[src/rtl/imm_ctrl_pkg.sv]
`default_nettype none
// ============================================================================
//  Module      : imm_ctrl_pkg
//  Description : Shared types and constants for the immediate-class control
//                sequencer: state encodings, opcodes, ALU select codes,
//                opcode classes and the strobe bundle layout.
//  Revision    : 1.0 - initial release
// ============================================================================
package imm_ctrl_pkg;

    // Present_state encoding is visible on the debug port, so values are fixed.
    typedef enum logic [3:0] {
        S_IDLE    = 4'd0,
        S_T0      = 4'd1,
        S_T1      = 4'd2,
        S_T2      = 4'd3,
        S_T3      = 4'd4,
        S_T4      = 4'd5,
        S_T5      = 4'd6,
        S_HALTED  = 4'd7,
        S_ILLEGAL = 4'd8
    } state_t;

    localparam logic [4:0] OP_LDI  = 5'b00001;
    localparam logic [4:0] OP_ADDI = 5'b01100;
    localparam logic [4:0] OP_ANDI = 5'b01101;
    localparam logic [4:0] OP_ORI  = 5'b01110;
    localparam logic [4:0] OP_HALT = 5'b11011;

    localparam logic [4:0] ALU_NOP = 5'b00000;
    localparam logic [4:0] ALU_ADD = 5'b00011;
    localparam logic [4:0] ALU_AND = 5'b00101;
    localparam logic [4:0] ALU_OR  = 5'b00110;

    // C_LDI must stay at zero: it doubles as the cleared opcode latch value.
    typedef enum logic [1:0] {
        C_LDI       = 2'd0,
        C_ARITH_ADD = 2'd1,
        C_AND       = 2'd2,
        C_OR        = 2'd3
    } op_class_t;

    // Field order is the bit order of the flattened strobe vector (MSB first).
    typedef struct packed {
        logic PCout;
        logic MARin;
        logic IncPC;
        logic PCin;
        logic Read;
        logic MDRin;
        logic MDRout;
        logic IRin;
        logic Yin;
        logic GRA;
        logic GRB;
        logic Rin;
        logic Rout;
        logic BAout;
        logic Cout;
        logic Zin;
        logic Zlowout;
        logic Instr_done;
        logic Halted;
        logic Illegal;
    } strobes_t;

    localparam int STB_W = $bits(strobes_t);

    typedef struct packed {
        logic      valid;
        op_class_t cls;
    } op_decode_t;

    // Maps an opcode to its execution class; valid=0 for HALT and all
    // unsupported opcodes (the FSM separates those two cases itself).
    function automatic op_decode_t decode_opcode(input logic [4:0] op);
        op_decode_t d;
        d.valid = 1'b1;
        d.cls   = C_LDI;
        case (op)
            OP_LDI:  d.cls = C_LDI;
            OP_ADDI: d.cls = C_ARITH_ADD;
            OP_ANDI: d.cls = C_AND;
            OP_ORI:  d.cls = C_OR;
            default: d.valid = 1'b0;
        endcase
        return d;
    endfunction

endpackage : imm_ctrl_pkg
`default_nettype wire

[src/rtl/imm_ctrl_decode.sv]
`default_nettype none
// ============================================================================
//  Module      : imm_ctrl_decode
//  Description : Combinational Moore decode of sequencer state plus opcode
//                class into the full datapath strobe vector and ALU select.
//  Ports       : state      in  4   current FSM state
//                cls        in  2   opcode class (live in T3, latched in T4)
//                cls_valid  in  1   class is a supported immediate op
//                strobes    out 20  flattened strobe bundle (see strobes_t)
//                operation  out 5   ALU select, non-zero only in T4
//  Revision    : 1.0 - initial release
// ============================================================================
module imm_ctrl_decode
    import imm_ctrl_pkg::*;
(
    input  logic [3:0]       state,
    input  logic [1:0]       cls,
    input  logic             cls_valid,
    output logic [STB_W-1:0] strobes,
    output logic [4:0]       operation
);

    strobes_t w_stb;

    always_comb begin
        w_stb     = '0;
        operation = ALU_NOP;
        case (state_t'(state))
            S_T0: begin
                w_stb.PCout = 1'b1;
                w_stb.MARin = 1'b1;
                w_stb.IncPC = 1'b1;
                w_stb.PCin  = 1'b1;
            end
            S_T1: begin
                w_stb.Read  = 1'b1;
                w_stb.MDRin = 1'b1;
            end
            S_T2: begin
                w_stb.MDRout = 1'b1;
                w_stb.IRin   = 1'b1;
            end
            S_T3: begin
                // HALT and unsupported opcodes leave T3 silent.
                if (cls_valid) begin
                    w_stb.GRB = 1'b1;
                    w_stb.Yin = 1'b1;
                    if (op_class_t'(cls) == C_LDI) w_stb.BAout = 1'b1;
                    else                           w_stb.Rout  = 1'b1;
                end
            end
            S_T4: begin
                w_stb.Cout = 1'b1;
                w_stb.Zin  = 1'b1;
                case (op_class_t'(cls))
                    C_AND:   operation = ALU_AND;
                    C_OR:    operation = ALU_OR;
                    default: operation = ALU_ADD;
                endcase
            end
            S_T5: begin
                w_stb.Zlowout    = 1'b1;
                w_stb.GRA        = 1'b1;
                w_stb.Rin        = 1'b1;
                w_stb.Instr_done = 1'b1;
            end
            S_HALTED:  w_stb.Halted  = 1'b1;
            S_ILLEGAL: w_stb.Illegal = 1'b1;
            default: ;
        endcase
    end

    assign strobes = w_stb;

endmodule : imm_ctrl_decode
`default_nettype wire

[src/rtl/imm_ctrl_seq.sv]
`default_nettype none
// ============================================================================
//  Module      : imm_ctrl_seq
//  Description : Control sequencer for instruction fetch and the immediate
//                class (ldi/addi/andi/ori/halt). Holds the FSM, the memory
//                wait-state counter, the opcode-class latch and the retired
//                instruction counter; strobes come from imm_ctrl_decode.
//  Ports       : Clock, Reset_n (async active-low), Run, ir_data[DATA_W]
//                fetch strobes  PCout MARin IncPC PCin Read MDRin MDRout IRin
//                exec strobes   Yin GRA GRB Rin Rout BAout Cout Zin Zlowout
//                operation[5], Present_state[4], Instr_done, Halted, Illegal,
//                instr_count[CNT_W]
//  Revision    : 1.0 - initial release
// ============================================================================
module imm_ctrl_seq
    import imm_ctrl_pkg::*;
#(
    parameter int DATA_W   = 32,
    parameter int OPW      = 5,
    parameter int MEM_WAIT = 0,
    parameter int CNT_W    = 16
) (
    input  logic              Clock,
    input  logic              Reset_n,
    input  logic              Run,
    input  logic [DATA_W-1:0] ir_data,
    output logic              PCout,
    output logic              MARin,
    output logic              IncPC,
    output logic              PCin,
    output logic              Read,
    output logic              MDRin,
    output logic              MDRout,
    output logic              IRin,
    output logic              Yin,
    output logic              GRA,
    output logic              GRB,
    output logic              Rin,
    output logic              Rout,
    output logic              BAout,
    output logic              Cout,
    output logic              Zin,
    output logic              Zlowout,
    output logic [4:0]        operation,
    output logic [3:0]        Present_state,
    output logic              Instr_done,
    output logic              Halted,
    output logic              Illegal,
    output logic [CNT_W-1:0]  instr_count
);

    localparam logic [3:0] c_WAIT_INIT = 4'(MEM_WAIT);

    state_t           r_state;
    logic [3:0]       r_wait;
    logic [CNT_W-1:0] r_count;
    op_class_t        r_cls;

    logic [OPW-1:0]   w_opcode;
    op_decode_t       w_dec;
    logic             w_is_halt;
    logic [1:0]       w_cls_sel;
    logic             w_cls_valid;
    strobes_t         w_stb;
    logic [STB_W-1:0] w_stb_vec;
    logic             w_unused_ir;

    assign w_opcode    = ir_data[DATA_W-1 -: OPW];
    assign w_dec       = decode_opcode(5'(w_opcode));
    assign w_is_halt   = (5'(w_opcode) == OP_HALT);
    assign w_unused_ir = ^ir_data[DATA_W-OPW-1:0];

    // T3 strobes follow the opcode currently on the IR; T4 uses the latch.
    assign w_cls_sel   = (r_state == S_T3) ? w_dec.cls   : r_cls;
    assign w_cls_valid = (r_state == S_T3) ? w_dec.valid : 1'b1;

    always_ff @(posedge Clock or negedge Reset_n) begin
        if (!Reset_n) begin
            r_state <= S_IDLE;
            r_wait  <= '0;
            r_count <= '0;
            r_cls   <= C_LDI;
        end else begin
            case (r_state)
                S_IDLE: if (Run) r_state <= S_T0;
                S_T0: begin
                    r_state <= S_T1;
                    r_wait  <= c_WAIT_INIT;
                end
                // Counter hits zero on the last read cycle: MEM_WAIT+1 cycles.
                S_T1: begin
                    if (r_wait == 4'd0) r_state <= S_T2;
                    else                r_wait  <= r_wait - 4'd1;
                end
                S_T2: r_state <= S_T3;
                S_T3: begin
                    if (w_dec.valid) begin
                        r_cls   <= w_dec.cls;
                        r_state <= S_T4;
                    end else if (w_is_halt) begin
                        r_state <= S_HALTED;
                    end else begin
                        r_state <= S_ILLEGAL;
                    end
                end
                S_T4: r_state <= S_T5;
                S_T5: begin
                    r_count <= r_count + 1'b1;
                    r_state <= Run ? S_T0 : S_IDLE;
                end
                S_HALTED:  r_state <= S_HALTED;
                S_ILLEGAL: r_state <= S_ILLEGAL;
                default:   r_state <= S_IDLE;
            endcase
        end
    end

    imm_ctrl_decode u_decode (
        .state     (r_state),
        .cls       (w_cls_sel),
        .cls_valid (w_cls_valid),
        .strobes   (w_stb_vec),
        .operation (operation)
    );

    assign w_stb = w_stb_vec;

    assign PCout         = w_stb.PCout;
    assign MARin         = w_stb.MARin;
    assign IncPC         = w_stb.IncPC;
    assign PCin          = w_stb.PCin;
    assign Read          = w_stb.Read;
    assign MDRin         = w_stb.MDRin;
    assign MDRout        = w_stb.MDRout;
    assign IRin          = w_stb.IRin;
    assign Yin           = w_stb.Yin;
    assign GRA           = w_stb.GRA;
    assign GRB           = w_stb.GRB;
    assign Rin           = w_stb.Rin;
    assign Rout          = w_stb.Rout;
    assign BAout         = w_stb.BAout;
    assign Cout          = w_stb.Cout;
    assign Zin           = w_stb.Zin;
    assign Zlowout       = w_stb.Zlowout;
    assign Instr_done    = w_stb.Instr_done;
    assign Halted        = w_stb.Halted;
    assign Illegal       = w_stb.Illegal;
    assign Present_state = r_state;
    assign instr_count   = r_count;

endmodule : imm_ctrl_seq
`default_nettype wire
[config.mk]
export PLATFORM = asap7
export DESIGN_NAME = imm_ctrl_seq
export DESIGN_NICKNAME = d
export VERILOG_FILES = /design/src/rtl/imm_ctrl_pkg.sv /design/src/rtl/imm_ctrl_decode.sv /design/src/rtl/imm_ctrl_seq.sv
export SDC_FILE = /design/constraint.sdc
export NUM_CORES = 1
export LEC_CHECK = 0
export BUFFER_PORTS_ARGS = -buffer_cell BUFx2_ASAP7_75t_R
export CORE_UTILIZATION = 44
export CORNER = WC
export DETAILED_ROUTE_END_ITERATION = 16
export PLACE_DENSITY = 0.76
export SYNTH_ARGS = -nofsm -noshare
export SYNTH_HDL_FRONTEND = slang
export SYNTH_SLANG_ARGS = --single-unit
[constraint.sdc]
# times in ps, capacitances in fF
create_clock -name Clock -period 410 [get_ports Clock]
set_input_delay 20.5 -clock Clock [delete_from_list [all_inputs] [get_ports Clock]]
set_output_delay 20.5 -clock Clock [all_outputs]
set_load 1 [all_outputs]
==> summary by stage, run 1 <==
Outcome
The run finished, with violations left. The final reports fail on setup timing.

Timing
The hold violation count in the final report is 0. Setup repair after global routing could not meet its margin everywhere. The worst slew slack as a fraction of its limit is a little under half. The worst hold margin is ~1.3 ps. Subtracting the final worst setup slack from the clock period gives 437.9 ps. Dividing the final minimum period by the clock period gives 106.8%.

The count of endpoints failing setup in the final report is 14. The max-slew violation total from the final report was 0. Setup total negative slack on the finished layout was measured at -174.8 ps.

For the pin with the worst max-slew slack, the measured transition is 171.7 ps. The highest achievable clock rate is around 2300 MHz. The slack of the critical path is -27.94 ps.

The final worst clock skew is 9.963 ps.

Clocking
The worst-case clock buffer depth is 2. The number of CTS-inserted buffers is 3. The clock transition at the registers of the reported paths is 71 ps.

In this run the clock root is driven by a BUFx2_ASAP7_75t_R. CTS built an H-tree with a depth of 1. Clock tree synthesis found a total of 26 sinks. TritonCTS built the clock tree. The clock reaches the later pin of the worst-skew pair after 78 ps.

Global routing
After global routing the overflow that remains totals 0. The first global-routing pass estimated between 700 and 800 um of wire. The number of global-route vias before repair is around 1700. In the global route stage, overall resource usage came out at ~6.6%. The maximum number of pins on one net before global-route repair is 27.

Cells and area
The finished cells cover 33.18 um^2. The share of layout cells above drive strength 1 is between 50% and 60%. In the final layout, flip-flops and latches occupy 9.856 um^2. In the final design database the tool counted 309 nets. The layout has between 200 and 300 filler cells.

The layout-stage area growth over the synthesis result is 39.63%. The number of antenna diodes is 0. The multi-input combinational cells in the finished layout cover a total of between 10 and 15 um^2. The non-filler instance count after layout is 325.

Floorplanning
The area of the die is slightly below 90 um^2. From left edge to right edge, the die measures 9.349 um. The total number of placement rows is 26. 80 I/O pins were placed. The core region area is 51.18 um^2. The initial utilization of the core area, before any placement, comes to 46.44%. From bottom edge to top edge, the die measures 9.349 um.

Drt
The first-pass iteration count of the detailed router is 2. Summed over all layers, the routed wires come to 469 um. The number of antenna-violating nets in the routed design is 0.

The detailed router finished its first iteration with 12 violations. Using the TritonRoute via totals, the vias-per-cell ratio works out to 5.748. Dividing the detail-routed wire length by the instance count gives between 1 and 1.5 um. The DRC violations left is 0. The via count is 1868.

Setup path
The capture instance of the worst register-to-register path is instr_count[8]$_DFFE_PN0P_. The type of origin of the critical path is a flip-flop. The data arrival time of the critical path is about 420 ps. The maximum fanout encountered on the critical timing path is 5. The start of the worst register-to-register path is Present_state[0]$_DFFE_PN0P_.

For the worst setup path, the data required time is just under 400 ps. The worst setup path is captured at an output pin. The setup slack on the worst flop-to-flop path is -9 ps. The depth of the most critical reg-to-reg path is 6. The start-to-end type of the worst setup path is reg2out.

Placed design
After detailed placement, the design holds a cell count of ~300. The post-place instance area is 29.58 um^2. Port buffering added 50 buffers. The final estimated routing congestion in global placement is 0.5076. The HPWL after detailed placement is 345.6 um.

Yosys
The share of the Yosys chip area taken by registers is between 40% and 50%. The gate count of the mapped netlist is 174. For this run, the number of Yosys warnings is 1. After synthesis, the netlist uses 34 different library cells. After synthesis the netlist holds a flip-flop and latch count of 26. Counting flops with an async set or reset pin after synthesis yields a share of 100.0%. In the synthesized netlist, the cells that appear most often are 26 x DFFASRHQNx1_ASAP7_75t_R, 26 x INVx1_ASAP7_75t_R, 17 x BUFx2_ASAP7_75t_R. In the synthesized netlist the dominant register cell turns out to be DFFASRHQNx1_ASAP7_75t_R.

Sorting the synthesized cells by area gives the leading types as DFFASRHQNx1_ASAP7_75t_R 41%, XNOR2x2_ASAP7_75t_R 6.1%, BUFx2_ASAP7_75t_R 5.2%, INVx1_ASAP7_75t_R 4.8%, OR3x1_ASAP7_75t_R 4.0%. After synthesis, the largest area contributor takes up between 40% and 50% of total cell area. After synthesis, the mean cell area works out to roughly 0.14 um^2. Of all cell types, the one taking the most synthesized area is DFFASRHQNx1_ASAP7_75t_R. The area of the mapped netlist is 23.77 um^2.

Pwr
The peak supply drop is 1899 uV. The design draws 0.0002353 W. Dividing total power by cell area gives a power density of ~7000 nW/um^2. In this run the static leakage power is 445.3 nW.

Run
Across the run, the number of max-cap violations was 0.

Worst hold path
The min-delay analysis places its worst path in the category in2async.
metrics by stage:
| stage | util (%) | setup slack (ps) |
|---|---|---|
| after floorplan | - | -0.8169 |
| after global placement | 57.81 | 11.99 |
| after detailed placement | 57.81 | 10.52 |
| after CTS | 61.88 | -34.10 |
| after global routing | 64.84 | -48.99 |
| final | 64.84 | -27.94 |
layout by cell type, fill, tap and decap left out, drive strengths merged, types with 5 or more instances in the layout:
master     instances
DFFASRHQN         26
NOR2               5
TIEHI             26
OR3               11
INV               30
OR4               10
XNOR2             13
AND2               8
AND4               6
BUF               92
OAI22              5
NAND2              9
worst max-delay path by stage:
stage | to | slack (ps) | cells after the start | startpoint
2_1_floorplan | instr_count[15]$_DFFE_PN0P_ | -0.8 | 4 | instr_count[3]$_DFFE_PN0P_
3_3_place_gp | instr_count[15]$_DFFE_PN0P_ | 12 | 4 | instr_count[1]$_DFFE_PN0P_
3_5_place_dp | instr_count[15]$_DFFE_PN0P_ | 11 | 4 | instr_count[1]$_DFFE_PN0P_
4_1_cts | operation[1] | -34 | 6 | Present_state[0]$_DFFE_PN0P_
5_1_grt | operation[1] | -49 | 6 | Present_state[0]$_DFFE_PN0P_
6_report | operation[1] | -28 | 6 | Present_state[0]$_DFFE_PN0P_
kinds of logic (layout without fill, tap and decap cells):
family | after synthesis | after routing | share of synthesized area, %
simple gates | 61 | 61 | 24.85
buf+inv | 49 | 122 | 11.90
flops | 26 | 26 | 41.47
compound gates | 22 | 22 | 11.72
xor+xnor | 14 | 14 | 9.693
other cells | 2 | 28 | 0.3681
power breakdown:
part           total [W]  internal, W  switching [W]  leakage, nW
Sequential     0.0000623    0.0000535     0.00000871         51.3
Combinational   0.000148    0.0000844      0.0000634          390
Clock          0.0000248   0.00000685      0.0000180         3.89
Total           0.000235     0.000145      0.0000901          445
metal layers:
layer	wire length (um)	GRT usage, %	vias up
M7	0	0	-
M3	235	13.03	114
M4	42	2.625	33
M1	-	-	731
M2	167	13.46	990
M5	24	3.035	0
M6	0	0	0
area by class of cell:
cell class              instances  share of cell area (%)
clock inverters                 1                  0.2197
multi-input cells              97                   34.14
flip-flops and latches         26                   29.70
repair buffers                 89                   22.80
clock buffers                   3                  0.6591
inverters                      29                   4.218
tie cells                      28                   3.691
well taps                      52                   4.569
critical path, cell delays in order (launching register included):
cell                     delay (ps)
DFFASRHQNx1_ASAP7_75t_R         118
NAND2x1_ASAP7_75t_R              27
OR4x1_ASAP7_75t_R                74
BUFx3_ASAP7_75t_R                40
OAI22x1_ASAP7_75t_R              19
OA21x2_ASAP7_75t_R               36
BUFx3_ASAP7_75t_R                24
registers in the layout (all words and copies together) (netlist names):
signal and flops:
r_wait 4, Present_state 4, instr_count 16, r_cls 2
repair_timing:
item	in CTS	in global routing
gates resized for setup	26	24
hold buffers	3	0
pin swaps	11	11
hold endpoints to repair	27	0
setup endpoints to repair	21	31
setup buffers	13	9
Note: power is estimated with default switching activity, not from simulation.
==> inputs of run 2 (changes only) <==
RECOVER_POWER = 100   (was unset)
==> summary by stage, run 2 (synthesis gave the netlist of run 1 again) <==
Cells and area
The leading cell type in the layout, fill and taps excluded is BUFx2_ASAP7_75t_R. Cells fill 64.67% of the core in the end. In the layout the commonest cells are 59 x BUFx2_ASAP7_75t_R, 26 x DFFASRHQNx1_ASAP7_75t_R, 26 x TIEHIx1_ASAP7_75t_R. The number of flip-flops in the largest register is 16.

The number of nets in the layout is 309. Counting the fill cells in the layout gives 286. For this run, the number of standard cells in the final layout without fillers is between 300 and 400. Cells with a size suffix above 1 make up between 50% and 60% of the layout. 0 antenna diodes ended up in the layout. The layout-stage area growth over the synthesis result is 39.27%.

Clocking
TritonCTS created 3 clock buffers. At the later pin of the worst-skew pair, clock insertion delay measures between 70 and 80 ps. The number of H-tree levels is 1. TritonCTS built the clock tree. The root buffer cell chosen for the clock tree is BUFx2_ASAP7_75t_R. After clock tree synthesis, the clock-pin slew on the worst setup and hold paths is approximately 71 ps. The clock sink count is 26. The worst-case clock buffer depth is 2.

Setup path
The setup slack on the worst flop-to-flop path is -9 ps. The cell type with the highest occurrence count on the critical path is BUFx3_ASAP7_75t_R. The data arrival time of the critical path is between 400 and 500 ps. The maximum fanout encountered on the critical timing path is 5.

In this design, the stage delay of the slowest critical-path cell is 118 ps. The critical path goes through NAND2x1, OR4x1, BUFx3, OAI22x1, OA21x2, BUFx3. The worst setup path is captured at an output pin. Data on the critical path is required at its endpoint by between 300 and 400 ps. The start-to-end type of the worst setup path is reg2out. Among all stages on the critical path, the largest delay is contributed by DFFASRHQNx1_ASAP7_75t_R. The kind of cell adding the most delay to the critical path is flip-flops. The worst setup path is launched from a flip-flop. The count of buffering cells on the critical path with inverters included is 2.

Pwr
Internal power comes to 0.0001438 W. Sequential cells account for 26.6% of the total power. The portion of total power attributed to combinational logic is between 60% and 70%.

The peak supply drop is 1894 uV. The relative contribution of the clock network to total power is 10.6%. The total power draw is 0.0002342 W. In this run the static leakage power is 441.3 nW. In this run the power density over the cells is 7075 nW/um^2. Net switching is 38.41% of the power. The switching power is 0.00008994 W.

Timing
Setup repair after global routing could not meet its margin everywhere. The max-slew violation total from the final report was 0. The hold violation count in the final report came to 0. The total negative slack is -177.0 ps. The final worst clock skew is 9.947 ps.

At the pin with the least slew margin, the transition time is 172.5 ps. After layout, the worst path uses 106.9% of the clock period. The slack of the critical path is -28.15 ps. The count of endpoints failing setup in the final report is 14. Headroom to the max-slew limit came out at 46.10%.

Based on the critical path, the design can be clocked at up to 2282 MHz. The minimum clock period after layout is between 400 and 500 ps.

Global routing
Entering global routing, the biggest net connects 27 pins. The first global-routing pass estimated ~750 um of wire. In the global route stage, overall resource usage came out at 6.562%. The aggregate global routing overflow is 0. The number of global-route vias before repair is 1662.

Placed design
The pre-CTS setup slack is 10.52 ps. The HPWL after detailed placement is 345.6 um. Routability-driven placement finished with a final weighted congestion of ~0.5.

The total placed cells including tap cells is 296. The number of buffer cells added on primary ports is 50.

Drt
After detailed routing, the M4 layer carries 42 um of wire. The average via count per standard cell is slightly below 6. The wire length per cell is 1.440 um. The M2 layer wirelength in the final routing is 165 um. After detailed routing, the total wire length is 468 um.

The detailed router placed about 1900 vias in this run. The violation count after the first detailed-route iteration is 13. The DRC violations left is 0. The first detailed-routing pass ran for 2 iterations. The number of antenna-violating nets in the routed design is 0.

Detailed routing placed a total of 236 um of wire on M3.

Floorplanning
Measured along the y axis, the die boundary spans roughly 9.3 um. The die is 9.349 um wide. The floorplan has 26 rows. The count of boundary I/O pins is 80.

The floorplan step defined a die boundary enclosing 87.40 um^2. The core region area is 51.18 um^2. For this configuration, the core starts out at a cell density of between 40% and 50%.

Outcome
The checks that failed: setup timing. The run finished, with violations left.

Worst hold path
The worst hold path belongs to the class in2async.

Run
Max-cap violations in this run came to 0.
==> run 2: cell count changes in the layout (fill, tap and decap cells not counted) <==
cell | before | now
AND4x2_ASAP7_75t_R | 2 | 1
AND4x1_ASAP7_75t_R | 4 | 5
BUFx2_ASAP7_75t_R | 58 | 59
BUFx6f_ASAP7_75t_R | 10 | 9
==> run 2: final cells by class <==
| type | count | area [um^2] | area share (%) |
|---|---|---|---|
| clock inverters | 1 | 0.07290 | 0.2203 |
| well taps | 52 | 1.516 | 4.581 |
| clock buffers | 3 | 0.2187 | 0.6608 |
| flip-flops and latches | 26 | 9.856 | 29.78 |
| repair buffers | 89 | 7.494 | 22.64 |
| tie cells | 28 | 1.225 | 3.700 |
| multi-input cells | 97 | 11.31 | 34.19 |
| inverters | 29 | 1.400 | 4.229 |
==> run 2: timing repair <==
item,4_1_cts,5_1_grt
endpoints found under the setup margin,21,31
endpoints found under the hold margin,27,0
setup buffers,13,9
pin swaps,11,11
gates resized for setup,26,24
hold buffers,3,0
==> run 2: stage by stage <==
step	cell area, um^2	hold slack, ps
detailed placement	29.58	60.34
CTS	31.67	2.558
global route	33.10	1.082
floorplan	24.90	-7.748
global placement	29.58	59.33
finish	33.10	1.646
==> run 2: per-layer routing <==
metal / part of all wire (%) / vias to the layer above / GRT usage [%]
M1: - / 731 / -
M2: 35 / 996 / 13.46
M3: 50 / 116 / 13.03
M4: 9.0 / 33 / 2.625
M5: 5.1 / 0 / 3.035
M6: 0 / 0 / 0
M7: 0 / - / 0
==> run 2: final timing paths <==
kind / startpoint / endpoint / cells after the start
min: Reset_n / instr_count[3]$_DFFE_PN0P_ / 3
max reg2reg: Present_state[0]$_DFFE_PN0P_ / instr_count[8]$_DFFE_PN0P_ / 6
min in group Clock: ir_data[29] / r_cls[1]$_DFFE_PN0P_ / 4
max: Present_state[0]$_DFFE_PN0P_ / operation[1] / 6
min reg2reg: r_cls[1]$_DFFE_PN0P_ / r_cls[1]$_DFFE_PN0P_ / 1
max in group asynchronous: Reset_n / Present_state[2]$_DFFE_PN0P_ / 3
==> run 2: worst register-to-register path: stages, from the launching register on <==
cell and delay, ps:
DFFASRHQNx1_ASAP7_75t_R 118, BUFx3_ASAP7_75t_R 40, INVx3_ASAP7_75t_R 13, BUFx6f_ASAP7_75t_R 25, OR5x2_ASAP7_75t_R 95, OR4x2_ASAP7_75t_R 80
XNOR2x1_ASAP7_75t_R 20
==> run 2: power by group through the flow <==
stage | Sequential [W] | Clock [W] | Combinational, W
after CTS | 0.0000627 | 0.0000251 | 0.000129
after global routing | 0.0000634 | 0.0000273 | 0.000154
after global placement | 0.0000669 | 0 | 0.000102
after floorplan | 0.0000620 | 0 | 0.0000812
after detailed placement | 0.0000669 | 0 | 0.000103
final | 0.0000623 | 0.0000248 | 0.000147
==> inputs of run 3 (changes only) <==
ABC_AREA = 1   (was unset)
CORE_UTILIZATION = 45   (was 44)
PLACE_DENSITY = 0.77   (was 0.76)
==> summary by stage, run 3 <==
Pwr
Combinational cells account for 63.9% of the total power. Power comes to ~0.00026 W. The relative contribution of the clock network to total power is 11.7%. Dividing total power by cell area gives a power density of between 7000 and 8000 nW/um^2.

The internal power of the cells totals 0.0001473 W. The sequential share of power is 24.3%. In this run switching power makes up between 40% and 50% of total power. Summed over all cells, the static leakage comes to 452.8 nW.

The switching power is 0.0001097 W. VDD sags by at most approximately 2300 uV.

Worst hold path
The startpoint identified for the worst hold timing path is ir_data[31]. The sink of the worst hold path is Present_state[1]$_DFFE_PN0P_. The min-delay analysis places its worst path in the category in2reg. The worst hold path was traced through 4 stages.

Setup path
For this run, the slowest stage of the critical path takes 127 ps. The start-to-end type of the worst setup path is reg2out. The cell type with the highest occurrence count on the critical path is AOI21x1_ASAP7_75t_R. In this run the worst path has a maximum fanout of 3. The sort of element at the end of the critical path is an output pin. The worst setup path is launched from a flip-flop. The signal on the critical path passes through INVx4, NAND2x2, NOR2x1, INVx2, AND2x4, AOI21x1, INVx1, AOI21x1, BUFx3. The start of the worst register-to-register path is Present_state[3]$_DFFE_PN0P_.

The worst-path cell with the longest stage delay is DFFASRHQNx1_ASAP7_75t_R. The endpoint identified for the worst register-to-register timing path is instr_count[9]$_DFFE_PN0P_. The data arrival time of the critical path is 418 ps. In this run the register-to-register setup slack is -22 ps.

The depth of the most critical reg-to-reg path is 8. For the worst setup path, the data required time is 390 ps.

Yosys
In this run, distinct cell masters in the synthesized netlist total 28. The mapped netlist covers 25.94 um^2. By area the synthesized netlist is led by DFFASRHQNx1_ASAP7_75t_R 38%, NAND2x1_ASAP7_75t_R 8.1%, XOR2x2_ASAP7_75t_R 6.2%, NOR2x1_ASAP7_75t_R 5.7%, INVx1_ASAP7_75t_R 5.4%. After synthesis, the share of flip-flops with an asynchronous set or reset is 100.0%.

The commonest cells after synthesis are 32 x INVx1_ASAP7_75t_R, 26 x DFFASRHQNx1_ASAP7_75t_R, 24 x NAND2x1_ASAP7_75t_R. The library cell with the highest instance count after synthesis is INVx1_ASAP7_75t_R. Dividing the synthesized area by the synthesized cell count gives roughly 0.13 um^2.

For this run, the number of Yosys warnings is 1. Sequential cells were found to cover between 30% and 40% of the synthesized design area. The gate count of the mapped netlist is roughly 200. In this run, synthesis produced a sequential element count of 26.

The share of the synthesized area in the top cell type is approximately 38%. The top cell type by total area after synthesis is DFFASRHQNx1_ASAP7_75t_R. The most used flip-flop cell after synthesis is DFFASRHQNx1_ASAP7_75t_R.

Timing
Across all setup checks in the final design, the least slack found is -28.76 ps. The worst slew slack as a fraction of its limit is 44.35%. The worst path uses 107.0% of the clock period.

The highest achievable clock rate is 2279 MHz. For the pin with the worst max-slew slack, the measured transition is 178.1 ps. Hold timing on the final database bottoms out at a slack of approximately 0.42 ps. Setup violations remaining at the end of the flow were counted as 25. The max-slew violation total from the final report was 0. Adding up every negative setup slack in the final design gives -390.9 ps. The final worst clock skew is 10.25 ps. For the finished layout, the period the worst path requires is 438.8 ps.

Setup repair after global routing could not meet its margin everywhere. The hold violation count in the final report is 0.

Placed design
The count of buffers added on input and output ports is 50. The total placed cells including tap cells is 328. The congestion estimate from routability-driven global placement came to roughly 0.54.

After legalization and detailed placement, the total HPWL measured 371 um.

Cells and area
The layout-stage area growth over the synthesis result is 39.29%. The register with the most flip-flops in the layout has 16 of them. In the layout the commonest cells are 76 x BUFx2_ASAP7_75t_R, 29 x INVx1_ASAP7_75t_R, 26 x DFFASRHQNx1_ASAP7_75t_R, 26 x TIEHIx1_ASAP7_75t_R, 21 x NAND2x1_ASAP7_75t_R. The leading cell type in the layout, fill and taps excluded is BUFx2_ASAP7_75t_R. The number of antenna diodes in the final layout is 0. The number of fillers in the final layout is 308. The share of layout cells above drive strength 1 is approximately 46%. The finished layout holds between 300 and 400 standard cells, fillers aside. In the final design database the tool counted 349 nets.

Floorplanning
The effective utilization at floorplan is 47.06%. The core region area is 55.11 um^2. The total number of placement rows is 27. The chip width is 9.592 um. The area of the die is 92.01 um^2. Pin placement for this block handled 80 I/O pins.

Measured along the y axis, the die boundary spans roughly 9.6 um.

Drt
In this run the remaining antenna-violating nets after routing total 0. The average via count per standard cell is 5.420. The detailed router finished its first iteration with 11 violations. The wire length per cell is between 1 and 1.5 um. The via count is 1989. The amount of wire on M3 after detailed routing is 239 um. The detailed router put a total of 183 um of wire on M2. The first-pass iteration count of the detailed router is 3.

In the detailed route, the total length drawn on M4 is 50 um. The DRC violations left is 0. The highest metal layer carrying signal wires in the routed design is M5. Summed over all layers, the routed wires come to between 400 and 500 um.

Clocking
The clock reaches the later pin of the worst-skew pair after roughly 77 ps. The clock transition at the registers of the reported paths is 72 ps. The worst-case clock buffer depth is 2.

Buffers inserted during clock tree synthesis total 3. For this design, the sink count on the clock tree is 26. TritonCTS built the clock tree. CTS built an H-tree with a depth of 1. In this run the clock root is driven by a BUFx2_ASAP7_75t_R.

Run
Max-cap violations in this run came to 0.

Global routing
The number of global-route vias before repair came to 1892. For this run, the total global-route usage over all layers was measured as roughly 7%. The aggregate global routing overflow is 0.

Entering global routing, the biggest net connects 27 pins. The global-route wire length before repair is 807 um.

Outcome
The run finished, with violations left. The final reports fail on setup timing.
[run 3: changes by cell type after synthesis, moves of 6 or more]
cell	delta
NAND2x1_ASAP7_75t_R	+15
XOR2x2_ASAP7_75t_R	+9
AOI21x1_ASAP7_75t_R	+10
NOR2x1_ASAP7_75t_R	+12
INVx1_ASAP7_75t_R	+6
OAI21x1_ASAP7_75t_R	+8
AND3x1_ASAP7_75t_R	+6
XNOR2x2_ASAP7_75t_R	-9
[run 3: metrics by stage]
step / instance area [um^2] / utilization [%] / setup WS, ps
2_1_floorplan: 27.08 / - / 1.449
3_3_place_gp: 31.94 / 57.96 / 7.835
3_5_place_dp: 31.94 / 57.96 / 7.404
4_1_cts: 34.55 / 62.70 / -29.52
5_1_grt: 36.13 / 65.56 / -43.64
6_report: 36.13 / 65.56 / -28.76
[run 3: what timing repair did]
item                       4_1_cts  5_1_grt
resized for setup               18       15
setup endpoints to repair       21       26
pin swaps                        5        5
hold endpoints to repair        29        0
hold buffers                     5        0
setup buffers                   17       14
[run 3: how the worst max path moves through the flow]
stage	start	end	slack (ps)	cells after the start
finish	Present_state[2]$_DFFE_PN0P_	operation[1]	-29	9
global route	Present_state[2]$_DFFE_PN0P_	operation[1]	-44	9
CTS	Present_state[2]$_DFFE_PN0P_	operation[1]	-30	9
detailed placement	Present_state[1]$_DFFE_PN0P_	instr_count[6]$_DFFE_PN0P_	7	7
global placement	Present_state[1]$_DFFE_PN0P_	instr_count[6]$_DFFE_PN0P_	8	7
floorplan	Present_state[3]$_DFFE_PN0P_	instr_count[6]$_DFFE_PN0P_	1	6
[run 3: layout make-up]
class                   count  area, um^2  share of cell area [%]
well taps                  54       1.575                   4.358
clock buffers               4      0.3937                   1.090
flip-flops and latches     26       9.856                   27.28
inverters                  38       1.866                   5.165
tie cells                  28       1.225                   3.390
repair buffers             96       7.567                   20.94
multi-input cells         121       13.65                   37.77
[run 3: power by group through the flow]
stage	Sequential (W)	Combinational, W	Clock, W
global placement	0.0000667	0.000119	0
global route	0.0000633	0.000173	0.0000318
detailed placement	0.0000667	0.000120	0
floorplan	0.0000662	0.0000913	0
CTS	0.0000622	0.000144	0.0000304
finish	0.0000626	0.000165	0.0000302
[run 3: cells by family after synthesis]
| logic type | after synthesis | share of synthesized area [%] |
|---|---|---|
| AND/OR/NAND/NOR | 82 | 31.20 |
| buffers and inverters | 53 | 11.41 |
| AO/OA/AOI/OAI | 29 | 12.87 |
| flip-flops | 26 | 38.00 |
| other | 2 | 0.3373 |
| XOR/XNOR | 10 | 6.183 |
[run 3: metal layers]
layer,global-route usage (%),vias up
M7,0,-
M6,0,0
M5,2.334,0
M4,2.600,23
M3,13.79,96
M2,14.68,1066
M1,-,804
[run 3: critical path: cells and delay by family (launching register included)]
family	cells	cell delay, ps
DFF	1	127
and+or+nand+nor	3	69
AOI/OAI and AO/OA	2	50
buffers and inverters	4	93
